===== src/rtl/vga_timing_pkg.sv =====
// Shared types, default 640x480@60 timing and helpers for the VGA raster timing generator.
package vga_timing_pkg;

  typedef enum logic [1:0] {
    PH_ACT  = 2'd0,
    PH_FP   = 2'd1,
    PH_SYNC = 2'd2,
    PH_BP   = 2'd3
  } phase_e;

  localparam int unsigned POS_W   = 11;
  localparam int unsigned POS_MAX = 2047;

  localparam int unsigned DEF_H_ACTIVE = 640;
  localparam int unsigned DEF_H_FP     = 16;
  localparam int unsigned DEF_H_SYNC   = 96;
  localparam int unsigned DEF_H_BP     = 48;
  localparam int unsigned DEF_V_ACTIVE = 480;
  localparam int unsigned DEF_V_FP     = 10;
  localparam int unsigned DEF_V_SYNC   = 2;
  localparam int unsigned DEF_V_BP     = 33;

  // Total period of one axis (pixels per line or lines per frame).
  function automatic int unsigned axis_total(input int unsigned active, input int unsigned fp,
                                             input int unsigned sync, input int unsigned bp);
    return active + fp + sync + bp;
  endfunction

endpackage


===== src/rtl/vga_timing_gen_if.sv =====
// Raster timing bus: pixel strobe in, coordinates/flags/sync out.
interface vga_timing_gen_if;
  import vga_timing_pkg::*;

  logic             pix_en;
  logic [POS_W-1:0] pix_x;
  logic [POS_W-1:0] pix_y;
  logic             pix_active;
  logic             pix_vblank;
  logic             vga_hs;
  logic             vga_vs;
  logic             line_start;
  logic             frame_start;

  modport master (
    input  pix_en,
    output pix_x, pix_y, pix_active, pix_vblank, vga_hs, vga_vs, line_start, frame_start
  );

  modport slave (
    output pix_en,
    input  pix_x, pix_y, pix_active, pix_vblank, vga_hs, vga_vs, line_start, frame_start
  );
endinterface


===== src/rtl/vga_axis_counter.sv =====
// One raster axis: phase FSM with down-counter, position counter and next-pixel decode.
module vga_axis_counter
  import vga_timing_pkg::*;
#(
  parameter int unsigned ACTIVE = DEF_H_ACTIVE,
  parameter int unsigned FP     = DEF_H_FP,
  parameter int unsigned SYNC   = DEF_H_SYNC,
  parameter int unsigned BP     = DEF_H_BP
) (
  input  logic             clk,
  input  logic             rst,
  input  logic             step,
  output logic [POS_W-1:0] pos_nxt_c,
  output logic             active_nxt_c,
  output logic             sync_nxt_c,
  output logic             wrap_c
);

  localparam int unsigned TOTAL = axis_total(ACTIVE, FP, SYNC, BP);

  if (ACTIVE == 0 || FP == 0 || SYNC == 0 || BP == 0) begin : g_zero_phase
    $error("vga_axis_counter: every phase length must be at least 1");
  end
  if (TOTAL > POS_MAX) begin : g_too_long
    $error("vga_axis_counter: axis total exceeds 2047");
  end

  phase_e           phase_q, phase_d;
  logic [POS_W-1:0] cnt_q, cnt_d;
  logic [POS_W-1:0] pos_q, pos_d;

  function automatic logic [POS_W-1:0] phase_len(input phase_e ph);
    case (ph)
      PH_ACT:  return POS_W'(ACTIVE);
      PH_FP:   return POS_W'(FP);
      PH_SYNC: return POS_W'(SYNC);
      default: return POS_W'(BP);
    endcase
  endfunction

  // State register: phase, remaining length of phase, position.
  always_ff @(posedge clk or posedge rst) begin
    if (rst) begin
      phase_q <= PH_ACT;
      cnt_q   <= POS_W'(ACTIVE);
      pos_q   <= '0;
    end else begin
      phase_q <= phase_d;
      cnt_q   <= cnt_d;
      pos_q   <= pos_d;
    end
  end

  // Next state and decode of the pixel that the next enabled edge will present.
  always_comb begin
    phase_d = phase_q;
    cnt_d   = cnt_q;
    pos_d   = pos_q;
    wrap_c  = (phase_q == PH_BP) && (cnt_q == POS_W'(1));
    if (step) begin
      pos_d = wrap_c ? '0 : pos_q + POS_W'(1);
      if (cnt_q == POS_W'(1)) begin
        case (phase_q)
          PH_ACT:  phase_d = PH_FP;
          PH_FP:   phase_d = PH_SYNC;
          PH_SYNC: phase_d = PH_BP;
          default: phase_d = PH_ACT;
        endcase
        cnt_d = phase_len(phase_d);
      end else begin
        cnt_d = cnt_q - POS_W'(1);
      end
    end
    pos_nxt_c    = pos_d;
    active_nxt_c = (phase_d == PH_ACT);
    sync_nxt_c   = (phase_d == PH_SYNC);
  end

endmodule


===== src/rtl/vga_timing_gen.sv =====
// VGA raster timing generator: priming, axis chaining and registered pixel/sync outputs.
module vga_timing_gen
  import vga_timing_pkg::*;
#(
  parameter int unsigned H_ACTIVE = DEF_H_ACTIVE,
  parameter int unsigned H_FP     = DEF_H_FP,
  parameter int unsigned H_SYNC   = DEF_H_SYNC,
  parameter int unsigned H_BP     = DEF_H_BP,
  parameter int unsigned V_ACTIVE = DEF_V_ACTIVE,
  parameter int unsigned V_FP     = DEF_V_FP,
  parameter int unsigned V_SYNC   = DEF_V_SYNC,
  parameter int unsigned V_BP     = DEF_V_BP,
  parameter bit          HS_POL   = 1'b0,
  parameter bit          VS_POL   = 1'b0
) (
  input logic             clk,
  input logic             rst,
  vga_timing_gen_if.master bus
);

  logic             primed_q;
  logic             h_step_c, v_step_c;
  logic [POS_W-1:0] h_pos_nxt_c, v_pos_nxt_c;
  logic             h_act_nxt_c, v_act_nxt_c;
  logic             h_sync_nxt_c, v_sync_nxt_c;
  logic             h_wrap_c, v_wrap_c;

  // The priming edge presents (0,0) without moving either axis.
  assign h_step_c = bus.pix_en && primed_q;
  assign v_step_c = h_step_c && h_wrap_c;

  vga_axis_counter #(
    .ACTIVE(H_ACTIVE), .FP(H_FP), .SYNC(H_SYNC), .BP(H_BP)
  ) u_h (
    .clk          (clk),
    .rst          (rst),
    .step         (h_step_c),
    .pos_nxt_c    (h_pos_nxt_c),
    .active_nxt_c (h_act_nxt_c),
    .sync_nxt_c   (h_sync_nxt_c),
    .wrap_c       (h_wrap_c)
  );

  vga_axis_counter #(
    .ACTIVE(V_ACTIVE), .FP(V_FP), .SYNC(V_SYNC), .BP(V_BP)
  ) u_v (
    .clk          (clk),
    .rst          (rst),
    .step         (v_step_c),
    .pos_nxt_c    (v_pos_nxt_c),
    .active_nxt_c (v_act_nxt_c),
    .sync_nxt_c   (v_sync_nxt_c),
    .wrap_c       (v_wrap_c)
  );

  // All outputs load together from the decode of the pixel being presented.
  always_ff @(posedge clk or posedge rst) begin
    if (rst) begin
      primed_q        <= 1'b0;
      bus.pix_x       <= '0;
      bus.pix_y       <= '0;
      bus.pix_active  <= 1'b0;
      bus.pix_vblank  <= 1'b0;
      bus.vga_hs      <= !HS_POL;
      bus.vga_vs      <= !VS_POL;
      bus.line_start  <= 1'b0;
      bus.frame_start <= 1'b0;
    end else if (bus.pix_en) begin
      primed_q        <= 1'b1;
      bus.pix_x       <= h_pos_nxt_c;
      bus.pix_y       <= v_pos_nxt_c;
      bus.pix_active  <= h_act_nxt_c && v_act_nxt_c;
      bus.pix_vblank  <= !v_act_nxt_c;
      bus.vga_hs      <= h_sync_nxt_c ? HS_POL : !HS_POL;
      bus.vga_vs      <= v_sync_nxt_c ? VS_POL : !VS_POL;
      bus.line_start  <= !primed_q || h_wrap_c;
      bus.frame_start <= !primed_q || (h_wrap_c && v_wrap_c);
    end
  end

endmodule


===== src/flat_wrapper.sv =====
// flat-port wrapper written by rule: the top's interface ports become plain ports
module vga_timing_gen_flat import vga_timing_pkg::*;
#(
  parameter int unsigned H_ACTIVE = DEF_H_ACTIVE,
  parameter int unsigned H_FP     = DEF_H_FP,
  parameter int unsigned H_SYNC   = DEF_H_SYNC,
  parameter int unsigned H_BP     = DEF_H_BP,
  parameter int unsigned V_ACTIVE = DEF_V_ACTIVE,
  parameter int unsigned V_FP     = DEF_V_FP,
  parameter int unsigned V_SYNC   = DEF_V_SYNC,
  parameter int unsigned V_BP     = DEF_V_BP,
  parameter bit          HS_POL   = 1'b0,
  parameter bit          VS_POL   = 1'b0
)
  (clk, rst, bus_pix_en, bus_pix_x, bus_pix_y, bus_pix_active, bus_pix_vblank, bus_vga_hs, bus_vga_vs, bus_line_start, bus_frame_start);
  vga_timing_gen_if bus_i ();
  input logic clk;
  input logic rst;
  input wire logic [$bits(bus_i.pix_en)-1:0] bus_pix_en;
  output wire logic [$bits(bus_i.pix_x)-1:0] bus_pix_x;
  output wire logic [$bits(bus_i.pix_y)-1:0] bus_pix_y;
  output wire logic [$bits(bus_i.pix_active)-1:0] bus_pix_active;
  output wire logic [$bits(bus_i.pix_vblank)-1:0] bus_pix_vblank;
  output wire logic [$bits(bus_i.vga_hs)-1:0] bus_vga_hs;
  output wire logic [$bits(bus_i.vga_vs)-1:0] bus_vga_vs;
  output wire logic [$bits(bus_i.line_start)-1:0] bus_line_start;
  output wire logic [$bits(bus_i.frame_start)-1:0] bus_frame_start;
  assign bus_i.pix_en = bus_pix_en;
  assign bus_pix_x = bus_i.pix_x;
  assign bus_pix_y = bus_i.pix_y;
  assign bus_pix_active = bus_i.pix_active;
  assign bus_pix_vblank = bus_i.pix_vblank;
  assign bus_vga_hs = bus_i.vga_hs;
  assign bus_vga_vs = bus_i.vga_vs;
  assign bus_line_start = bus_i.line_start;
  assign bus_frame_start = bus_i.frame_start;
  vga_timing_gen #(.H_ACTIVE(H_ACTIVE), .H_FP(H_FP), .H_SYNC(H_SYNC), .H_BP(H_BP), .V_ACTIVE(V_ACTIVE), .V_FP(V_FP), .V_SYNC(V_SYNC), .V_BP(V_BP), .HS_POL(HS_POL), .VS_POL(VS_POL)) u_core (.clk(clk), .rst(rst), .bus(bus_i));
endmodule

===== config.mk =====
export PLATFORM = ihp-sg13g2
export DESIGN_NAME = vga_timing_gen_flat
export DESIGN_NICKNAME = d
export VERILOG_FILES = /design/src/rtl/vga_timing_pkg.sv /design/src/rtl/vga_timing_gen_if.sv /design/src/rtl/vga_axis_counter.sv /design/src/rtl/vga_timing_gen.sv /design/src/flat_wrapper.sv
export SDC_FILE = /design/constraint.sdc
export NUM_CORES = 1
export LEC_CHECK = 0
export BUFFER_PORTS_ARGS = -buffer_cell sg13g2_buf_1
export CAP_MARGIN = 20
export CORE_MARGIN = 20
export CORE_UTILIZATION = 59
export CTS_BUF_LIST = sg13g2_buf_16
export DETAILED_ROUTE_END_ITERATION = 10
export HOLD_SLACK_MARGIN = 0.03
export PLACE_DENSITY = 0.88
export SYNTH_ARGS = -nofsm -noshare
export SYNTH_HDL_FRONTEND = slang
export SYNTH_SLANG_ARGS = --single-unit

===== constraint.sdc =====
create_clock -name clk -period 2.15 [get_ports clk]
set_input_delay 0.43 -clock clk [delete_from_list [all_inputs] [get_ports clk]]
set_output_delay 0.43 -clock clk [all_outputs]
set_load 0.01 [all_outputs]

==> After elaboration in Yosys (flattened, before gate mapping) <==
Index checks and enable logic that the tools add are counted.
{ "classes": {"add_sub_neg": 4, "n_eq_ne": 14, "mux": 20, "reduce_logical": 16} }
{ "op_table": {"columns": ["operator", "n"], "rows": [
  ["two-way mux 11 bit", 6],
  ["one-hot mux 10 bit (3 select lines)", 1],
  ["one-hot mux 9 bit (3 select lines)", 1],
  ["adder 11 x 1 -> 11 bit (second input constant)", 2],
  ["equality test 11 x 1 -> 1 bit (second input constant)", 2],
  ["subtractor 11 x 1 -> 11 bit (second input constant)", 2],
  ["equality test 2 bit (second input constant)", 8],
  ["two-way mux 2 bit", 8],
  ["zero test 2 bit", 6],
  ["one-hot mux 2 bit (3 select lines)", 2],
  ["equality test 2 x 1 -> 1 bit (second input constant)", 4],
  ["logical AND 1 bit", 6],
  ["zero test 1 bit", 2],
  ["logical OR 1 bit", 2],
  ["two-way mux 1 bit", 2]
]} }
{ "totals": {"ff_bits": 77, "input_bits": 3, "output_inout_bits": 28, "wordCells": 69} }

==> Longest topological paths before layout <==
Gate-level depths: netlist of run 1.
{ "depth": {"word_depth": 8, "depth_mapped": 8, "depth_no_buf": 5} }

==> Cells and area by module <==
Synthesis of run 1 repeated with hierarchy kept, for this count alone.
{ "unflattened": {"hier_cells": 330, "area_unflattened_um2": 6686.0} }
{ "by_module_without_submodules": {"columns": ["mod", "n_inst", "cells_per_inst", "area_per_inst_um2", "seq_area_each_um2"], "rows": [
  ["vga_axis_counter at u_core.u_v", 1, 126, 2255.3, 1175.7],
  ["vga_axis_counter at u_core.u_h", 1, 128, 2255.3, 1175.7],
  ["vga_timing_gen", 1, 76, 2175.5, 1420.7]
]} }

==> Least setup slack after synthesis of run 1 <==
No wires, ideal clock.
{ "synth_timing": {"path_kind": "in2reg", "startpoint": "input port bus_pix_en", "endpoint": "register u_core.u_v.pos_q[7]", "setup_ns": 0.126, "t_arrival_ns": 1.224, "required_ns": 2.024, "path_slack_ns": 0.800, "cell_stages": 8, "path_buffers": 3, "cell_sequence": "and2_1 > buf_4 > nand3_1 > or2_1 > buf_2 > buf_4 > o21ai_1 > a21oi_1"} }
{ "synth_between": {"elab_chain_len": 3} }
{ "synth_lines": {"columns": ["element", "line", "source"], "rows": [
  ["from (decl)", "flat_wrapper.sv:19", "input wire logic [$bits(bus_i.pix_en)-1:0] bus_pix_en;"],
  ["logical AND 1 bit", "vga_timing_gen.sv:29", "assign h_step_c = bus.pix_en && primed_q;"],
  ["logical AND 1 bit", "vga_timing_gen.sv:30", "assign v_step_c = h_step_c && h_wrap_c;"],
  ["two-way mux 11 bit", "vga_axis_counter.sv:60", "if (step) begin"],
  ["via u_core.u_v.pos_nxt_c[7]", "vga_axis_counter.sv:13", "output logic [POS_W-1:0] pos_nxt_c,"],
  ["to (signal assigned)", "vga_axis_counter.sv:50", "pos_q <= pos_d;"],
  ["to (decl)", "vga_axis_counter.sv:30", "logic [POS_W-1:0] pos_q, pos_d;"]
]} }
The timed path passes the listed nets, and every way through them passes these cells.
A chain may end at the register's enable or synchronous reset.

==> Worst setup path after layout of run 1 <==
{ "layout_timing": {"startpoint": "register u_core.u_h.cnt_q[1]", "endpoint": "register u_core.u_v.pos_q[5]"} }
{ "layout_between": {"elab_chain_len": 4} }
{ "layout_lines": {"columns": ["element", "line", "source"], "rows": [
  ["from (decl)", "vga_axis_counter.sv:29", "logic [POS_W-1:0] cnt_q, cnt_d;"],
  ["from (signal assigned)", "vga_axis_counter.sv:45", "cnt_q <= POS_W'(ACTIVE);"],
  ["from (signal assigned)", "vga_axis_counter.sv:49", "cnt_q <= cnt_d;"],
  ["equality test 11 x 1 -> 1 bit", "vga_axis_counter.sv:59", "wrap_c = (phase_q == PH_BP) && (cnt_q == POS_W'(1));"],
  ["logical AND 1 bit", "vga_axis_counter.sv:59", null],
  ["logical AND 1 bit", "vga_timing_gen.sv:30", null],
  ["two-way mux 11 bit", "vga_axis_counter.sv:60", null],
  ["via u_core.u_v.pos_nxt_c[5]", "vga_axis_counter.sv:13", null]
]} }
The timed path passes the listed nets, and every way through them passes these cells.

==> impl_metrics.tcl, run 1 <==
set metrics [dict create \
    finalClockSkew_ns 0.00646 \
    critPathKind "reg2reg" \
    cts_tree "done" \
    ir_worst_vdd_uv 7050 \
    dr.pass1.iters 4 \
    setup_viol 0 \
    taps 0 \
    synth_fp_nets 392 \
    nets 454 \
    via_per_inst 6.76 \
    r2r_cells 7 \
    cts_max_level 4 \
    syn-cell-area_sq_mm 0.00693 \
    clk_latency_ns 0.21 \
    drv_fanout 1 \
    drive_above_1_share_pct 7.08 \
    rr_startpoint "u_core.u_h.cnt_q[1]$_DFFE_PP0P_" \
    gr-total-overflow 0 \
    synth_top_flop_cell "dfrbpq_1" \
    boundaryPins 31 \
    violations "fanout limit" \
    core_area_sq_mm 0.0110 \
    synthDistinctLibCells 34 \
    io_buffers 30 \
    drc_errors 0 \
    postRouteAntennaNets 0 \
    die_h_microns 148 \
    p_leak_nw 250 \
    grt_pass1_vias 3075 \
    holdWs_ns 0.278 \
    worstHoldPathCells 1 \
    cts.clk_slew.worst_paths_ns 0.02 \
    cp-start-kind "flop" \
    root_buffer "buf_16" \
    clkSinkCount 77 \
    wl_per_cell_microns 27.2 \
    fin_crit_ns 1.61 \
    final_cell_mix "dfrbpq_1 (77), buf_1 (58), nor2_1 (40), o21ai_1 (40), nand2_1 (27)" \
    first_iter_violations 209 \
    r2r-end "u_core.u_v.pos_q[5]$_DFF_PP0_" \
    dieWidth_microns 148 \
    max_cap_viol_count 0 \
    cts_inserted_buffers 17 \
    worst_setup_path_end_kind "flop" \
    min_to "u_core.u_v.cnt_q[4]$_DFFE_PP0P_" \
    ys_ff_latch 77 \
    tightest_slew_ns 0.413 \
    final_hold_viol_count 0 \
    antenna_cells 0 \
    via_count 3054 \
    grt_pass1_wl_microns 19600 \
    p_total_mw 4.27 \
    cts_max_path_buffers 2 \
    yosysSeqAreaShare_pct 54.4 \
    syn_to_final_growth_pct 15.1 \
    relSlewSlack_pct 83.5 \
    max_clock_freq_mhz 620 \
    syn_area_per_cell_sq_um 17.8 \
    tns_ns 0 \
    min-delay-start "u_core.u_v.cnt_q[4]$_DFFE_PP0P_" \
    routed_wl_microns 12300 \
    status "complete, but fails checks" \
    final_common_cell "dfrbpq_1" \
    initial_core_util_pct 62.9 \
    grt_usage_pct 7.99 \
    hold_buffers 0 \
    p_per_area_mw_per_mm2 535 \
    required_ns 2.23 \
    rsz0062_at_grt "false" \
    num_rows 27 \
    postCtsSetupBuffers 0 \
    cp_data_arrival_time_ns 1.69 \
    grt_max_degree 17 \
    min_path_type "reg2reg" \
    worstPathMaxFanout 7 \
    antenna_found_initial 0 \
    synth_cells 389 \
    cts_resized 0 \
    die_area_sq_mm 0.0220 \
    place_hpwl_microns 8840 \
    gp_congestion 0.472 \
    finalMaxSlewViolations 0 \
    rrSetupSlack_ns 0.54 \
    yosysWarnings 1 \
    period_share_pct 75.0 \
]
-- cell usage after synthesis (5+ instances only) --
cell type	instances	area share, %
nor4_1	6	0.94
buf_2	7	0.92
buf_1	5	0.52
or2_1	9	1.2
xor2_1	10	2.1
nand4_1	9	1.4
mux2_1	7	1.8
inv_1	20	1.6
nor3_1	13	1.7
a21oi_1	19	2.5
dfrbpq_1	77	54
nand2_1	27	2.8
and4_1	9	1.9
nand2b_1	13	1.7
o21ai_1	40	5.2
nor2_1	40	4.2
nand3_1	10	1.3
nor4_2	6	1.9
xnor2_1	22	4.6
buf_4	6	1.3
-- cell families (layout without fill, tap and decap cells) --
group / count (synthesis) / after routing / share of synthesized area, %
simple gates: 167 / 167 / 23.4
flops: 77 / 77 / 54.4
compound gates: 68 / 68 / 9.37
buf+inv: 38 / 101 / 4.27
xor+xnor: 32 / 32 / 6.70
mux: 7 / 7 / 1.83
-- power breakdown --
| group | internal (mW) | switching, mW |
|---|---|---|
| Clock | 1.14 | 0.459 |
| Sequential | 2.19 | 0.122 |
| Combinational | 0.158 | 0.197 |
| Total | 3.49 | 0.778 |
-- metrics by stage --
step / utilization, % / cell area (sq um) / setup slack (ns) / std cells
6_report: 72.4 / 7980 / 0.537 / 452
3_3_place_gp: 65.3 / 7190 / 0.500 / 432
3_5_place_dp: 65.3 / 7190 / 0.466 / 432
2_1_floorplan: - / 6930 / 0.174 / 389
5_1_grt: 72.4 / 7980 / 0.470 / 452
4_1_cts: 72.4 / 7980 / 0.583 / 452
-- per-layer routing --
layer	up-vias	routed length [microns]	global-route usage, %
Metal1	1529	-	-
Metal3	103	5220	12.0
Metal2	1422	6480	21.0
Metal5	-	0	0
Metal4	0	584	0.0849
-- registers in the layout (all words and copies together), names as in the netlist, 2 cells and up --
signal	flops
u_core.u_v.cnt_q	11
u_core.u_h.phase_q	2
u_core.bus.pix_x	11
u_core.u_h.pos_q	11
u_core.u_v.pos_q	11
u_core.bus.pix_y	11
u_core.u_v.phase_q	2
u_core.u_h.cnt_q	11
-- worst max-delay path, stage by stage, from the launching register on --
cell and delay, ns:
dfrbpq_1 0.23, nor3_1 0.20, nand4_1 0.29, buf_1 0.18
or2_1 0.18, buf_1 0.15, or3_1 0.17, a21oi_1 0.08
-- cell type report --
class | instances | area (sq um)
Multi-Input combinational cell | 274 | 2860
Fill cell | 462 | 3040
Clock buffer | 17 | 771
Sequential cell | 77 | 3770
Inverter | 20 | 109
Timing Repair Buffer | 61 | 448
Clock inverter | 3 | 16.3
-- worst max-delay path by stage --
stage / start / cells after the start / slack (ns) / end
2_1_floorplan: rst / 1 / 0.17 / u_core.bus.frame_start$_DFFE_PP0P_
3_5_place_dp: bus_pix_en / 7 / 0.47 / u_core.bus.pix_x[10]$_DFFE_PP0P_
6_report: u_core.u_h.cnt_q[1]$_DFFE_PP0P_ / 7 / 0.54 / u_core.u_v.pos_q[5]$_DFF_PP0_
3_3_place_gp: bus_pix_en / 7 / 0.50 / u_core.bus.pix_x[10]$_DFFE_PP0P_
4_1_cts: u_core.u_h.cnt_q[1]$_DFFE_PP0P_ / 7 / 0.58 / u_core.u_v.pos_q[7]$_DFF_PP0_
5_1_grt: u_core.u_h.cnt_q[1]$_DFFE_PP0P_ / 7 / 0.47 / u_core.u_v.pos_q[5]$_DFF_PP0_
Power figures use the tool's default switching activity.
==> run 2: changes to the inputs <==
Clock period 2.15 ns to 1.65 ns, I/O delays scaled along.
==> impl_metrics.tcl, run 2 (synthesis results as in run 1) <==
set metrics [dict create \
    tns_ns 0 \
    clk_latency_ns 0.21 \
    path_cells "nor3_1, nand4_1, buf_1, nor4_1, xnor2_1, o21ai_1" \
    via_per_inst 6.73 \
    tightest_slew_ns 0.357 \
    grt_pass1_wl_microns 19000 \
    worstPathMaxFanout 6 \
    setup_viol 0 \
    violations "fanout limit" \
    place_hpwl_microns 9050 \
    finalClockSkew_ns 0.00680 \
    cts_max_path_buffers 2 \
    relSlewSlack_pct 85.8 \
    cts.clk_slew.worst_paths_ns 0.02 \
    min_path_type "reg2reg" \
    dr.pass1.iters 4 \
    via_count 3094 \
    cts_max_level 4 \
    gp_congestion 0.474 \
    rsz0062_at_grt "false" \
    drc_errors 0 \
    grt_max_degree 17 \
    hold_buffers 0 \
    postCtsSetupBuffers 0 \
    first_iter_violations 288 \
    cp-start-kind "flop" \
    cts_tree "done" \
    die_h_microns 148 \
    final_cells 460 \
    critPathKind "reg2reg" \
    antenna_cells 0 \
    io_buffers 30 \
    worst_setup_path_end_kind "flop" \
    dieWidth_microns 148 \
    routed_wl_microns 12000 \
    num_rows 27 \
    max_clock_freq_mhz 682 \
    clkSinkCount 77 \
    fillers 443 \
    p_leak_nw 249 \
    period_share_pct 88.9 \
    cp_data_arrival_time_ns 1.56 \
    core_area_sq_mm 0.0110 \
    cts_inserted_buffers 17 \
    fin_crit_ns 1.47 \
    max_cap_viol_count 0 \
    final_hold_viol_count 0 \
    boundaryPins 31 \
    drv_fanout 1 \
    die_area_sq_mm 0.0220 \
    finalMaxSlewViolations 0 \
    critPathBufInv 1 \
    required_ns 1.74 \
    grt_pass1_vias 2972 \
    gr-total-overflow 0 \
    status "complete, but fails checks" \
    taps 0 \
    wl_per_cell_microns 26.2 \
    drive_above_1_share_pct 6.74 \
    ir_worst_vdd_uv 5680 \
    dp.cells 440 \
    final_common_cell "dfrbpq_1" \
    syn_to_final_growth_pct 15.9 \
    critPathTopFamily "simple AND/OR/NAND/NOR gates" \
    holdWs_ns 0.275 \
    nets 462 \
    root_buffer "buf_16" \
    p_per_area_mw_per_mm2 688 \
    worst_path_max_delay_cell "nand4_1" \
    postRouteAntennaNets 0 \
    initial_core_util_pct 62.9 \
    grt_usage_pct 7.70 \
    cts_resized 0 \
    p_total_mw 5.53 \
    final_cell_mix "dfrbpq_1 (77), buf_1 (68), nor2_1 (40), o21ai_1 (40), nand2_1 (27)" \
    max_stage_delay_ns 0.27 \
    antenna_found_initial 0 \
]
-- run 2: cell count changes in the layout (fill, tap and decap cells not counted), sizes merged --
| cell | delta |
|---|---|
| buf | +8 |
-- run 2: path summary, 6_finish.rpt --
check | start | endpoint | slack (ns) | depth (start not counted)
max reg2reg | u_core.u_h.cnt_q[1]$_DFFE_PP0P_ | u_core.bus.pix_y[10]$_DFFE_PP0P_ | 0.18 | 6
min | u_core.u_v.cnt_q[4]$_DFFE_PP0P_ | u_core.u_v.cnt_q[4]$_DFFE_PP0P_ | 0.27 | 1
max in group asynchronous | rst | u_core.u_h.pos_q[3]$_DFF_PP0_ | 0.77 | 4
max | u_core.u_h.cnt_q[1]$_DFFE_PP0P_ | u_core.bus.pix_y[10]$_DFFE_PP0P_ | 0.18 | 6
min in group asynchronous | rst | u_core.u_h.cnt_q[2]$_DFFE_PP0P_ | 0.38 | 2
min reg2reg | u_core.u_v.cnt_q[4]$_DFFE_PP0P_ | u_core.u_v.cnt_q[4]$_DFFE_PP0P_ | 0.27 | 1
-- run 2: area by class of cell --
cell class                 count  area (sq um)  share of cell area, %
sequential                    77          3770                   46.9
multi-input combinational    274          2860                   35.6
clock buffer                  17           771                   9.59
timing repair buffer          69           503                   6.25
inverter                      20           111                   1.38
clock inverter                 3          16.3                  0.203
-- run 2: through the flow --
step	util [%]	setup WS, ns	instance area, sq um
2_1_floorplan	-	0.400	6930
3_3_place_gp	65.8	0.229	7250
3_5_place_dp	65.8	0.184	7250
4_1_cts	72.9	0.166	8040
5_1_grt	72.9	0.0305	8040
6_report	72.9	0.184	8040
-- run 2: power breakdown --
group          switching, mW  internal [mW]
combinational          0.238          0.206
sequential             0.155           2.86
clock                  0.586           1.49
total                  0.979           4.55
-- run 2: layer usage --
layer	routed length, microns	track usage, %	up-vias
Metal3	5050	11.4	107
Metal1	-	-	1553
Metal2	6480	20.5	1429
Metal4	479	0	5
Metal5	32	0	-
==> run 3: changes to the inputs <==
Settings changed: CORE_UTILIZATION 59 to 25, CTS_BUF_LIST sg13g2_buf_16 to not set, GPL_TIMING_DRIVEN set to 0, PLACE_DENSITY 0.88 to 0.47.
==> impl_metrics.tcl, run 3 (synthesis results as in run 1) <==
set metrics [dict create \
    final_common_cell "dfrbpq_1" \
    holdWs_ns 0.281 \
    tightest_slew_ns 0.307 \
    cts_inserted_buffers 17 \
    critPathKind "reg2reg" \
    nets 467 \
    antenna_found_initial 0 \
    ir_worst_vdd_uv 13100 \
    cts_max_level 4 \
    fillers 1826 \
    seqCellArea_sq_mm 0.00377 \
    p_total_mw 5.55 \
    setup_viol 0 \
    drive_above_1_share_pct 11.4 \
    syn_to_final_growth_pct 17.5 \
    io_buffers 30 \
    core_area_sq_mm 0.0270 \
    cts_tree "done" \
    worst_setup_path_end_kind "flop" \
    dieWidth_microns 207 \
    p_per_area_mw_per_mm2 681 \
    final_hold_viol_count 0 \
    placed_area_sq_mm 0.00733 \
    drc_errors 0 \
    gr-total-overflow 0 \
    antenna_cells 0 \
    cp-start-kind "flop" \
    grt_pass1_wl_microns 22300 \
    taps 0 \
    first_iter_violations 124 \
    wl_per_cell_microns 30.7 \
    via_per_inst 6.42 \
    max_clock_freq_mhz 636 \
    place_hpwl_microns 10700 \
    required_ns 1.84 \
    status "complete, but fails checks" \
    fin_area_sq_mm 0.00814 \
    pre_cts_ws_ns -0.423 \
    period_share_pct 95.3 \
    cts.clk_slew.worst_paths_ns 0.03 \
    worstPathMaxFanout 8 \
    multiInputGateArea_sq_mm 0.00288 \
    hold_buffers 0 \
    min_path_type "reg2reg" \
    initial_core_util_pct 25.7 \
    boundaryPins 31 \
    cp_data_arrival_time_ns 1.76 \
    gp_congestion 0.466 \
    grt_usage_pct 4.78 \
    root_buffer "buf_8" \
    relSlewSlack_pct 87.7 \
    postRouteAntennaNets 0 \
    routed_wl_microns 14300 \
    die_area_sq_mm 0.0427 \
    fin_crit_ns 1.57 \
    die_h_microns 207 \
    final_cell_mix "dfrbpq_1 (77), buf_1 (54), nor2_1 (40), o21ai_1 (40), nand2_1 (26)" \
    p_leak_nw 1210 \
    finalWorstSetupSlack_ns 0.0773 \
    max_cap_viol_count 0 \
    grt_pass1_vias 3177 \
    finalClockSkew_ns 0.0194 \
    clk_latency_ns 0.31 \
    num_rows 43 \
    clkSinkCount 77 \
    cts_max_path_buffers 2 \
    finalMaxSlewViolations 0 \
    dr.pass1.iters 4 \
    via_count 2986 \
    grt_max_degree 17 \
    violations "fanout limit" \
    drv_fanout 1 \
]
run 3: final cells by class:
cell class | count | area share (%)
multi-input cells | 274 | 35.4
clock inverters | 3 | 0.201
flip-flops and latches | 77 | 46.3
plain buffers | 18 | 2.30
repair buffers | 56 | 5.21
clock buffers | 17 | 9.20
inverters | 20 | 1.36
run 3: metrics by stage:
step / std cells / setup TNS, ns / util, %
after global placement: 419 / -0.325 / 26.5
after detailed placement: 444 / -6.23 / 27.2
final: 465 / 0 / 30.2
after global routing: 465 / -0.000230 / 30.2
after floorplan: 389 / 0 / -
after CTS: 464 / 0 / 30.1
run 3: path summary, 6_finish.rpt:
path	startpoint	to	slack, ns	depth (start not counted)
max	u_core.u_h.cnt_q[1]$_DFFE_PP0P_	u_core.bus.pix_active$_DFFE_PP0P_	0.08	7
min	u_core.u_v.cnt_q[4]$_DFFE_PP0P_	u_core.u_v.cnt_q[4]$_DFFE_PP0P_	0.28	1
max reg2reg	u_core.u_h.cnt_q[1]$_DFFE_PP0P_	u_core.bus.pix_active$_DFFE_PP0P_	0.08	7
min reg2reg	u_core.u_v.cnt_q[4]$_DFFE_PP0P_	u_core.u_v.cnt_q[4]$_DFFE_PP0P_	0.28	1
max in group asynchronous	rst	u_core.bus.pix_y[9]$_DFFE_PP0P_	0.41	6
min in group asynchronous	rst	u_core.bus.vga_vs$_DFFE_PP1P_	0.56	4
run 3: power by group:
part / total (mW) / internal, mW / switching [mW]
clock network: 2.08 / 1.46 / 0.624
logic: 0.452 / 0.212 / 0.239
registers: 3.01 / 2.86 / 0.159
run 3: repair_timing:
| action | in CTS | in global routing |
|---|---|---|
| setup endpoints to repair | 16 | 28 |
| setup buffers | 0 | 1 |
| resized for setup | 4 | 5 |
| pin swaps | 0 | 1 |
run 3: critical path: stages, from the launching register on:
cell	delay [ns]
dfrbpq_1	0.24
nor4_2	0.26
nand3_1	0.26
o21ai_1	0.14
buf_2	0.12
buf_1	0.20
a21o_1	0.14
and3_1	0.12
run 3: per-layer routing:
metal / up-vias / wire length (microns) / track usage, %
Metal4: 0 / 193 / 0
Metal3: 31 / 6390 / 7.60
Metal2: 1404 / 7710 / 12.0
Metal5: - / 0 / 0
Metal1: 1551 / - / -
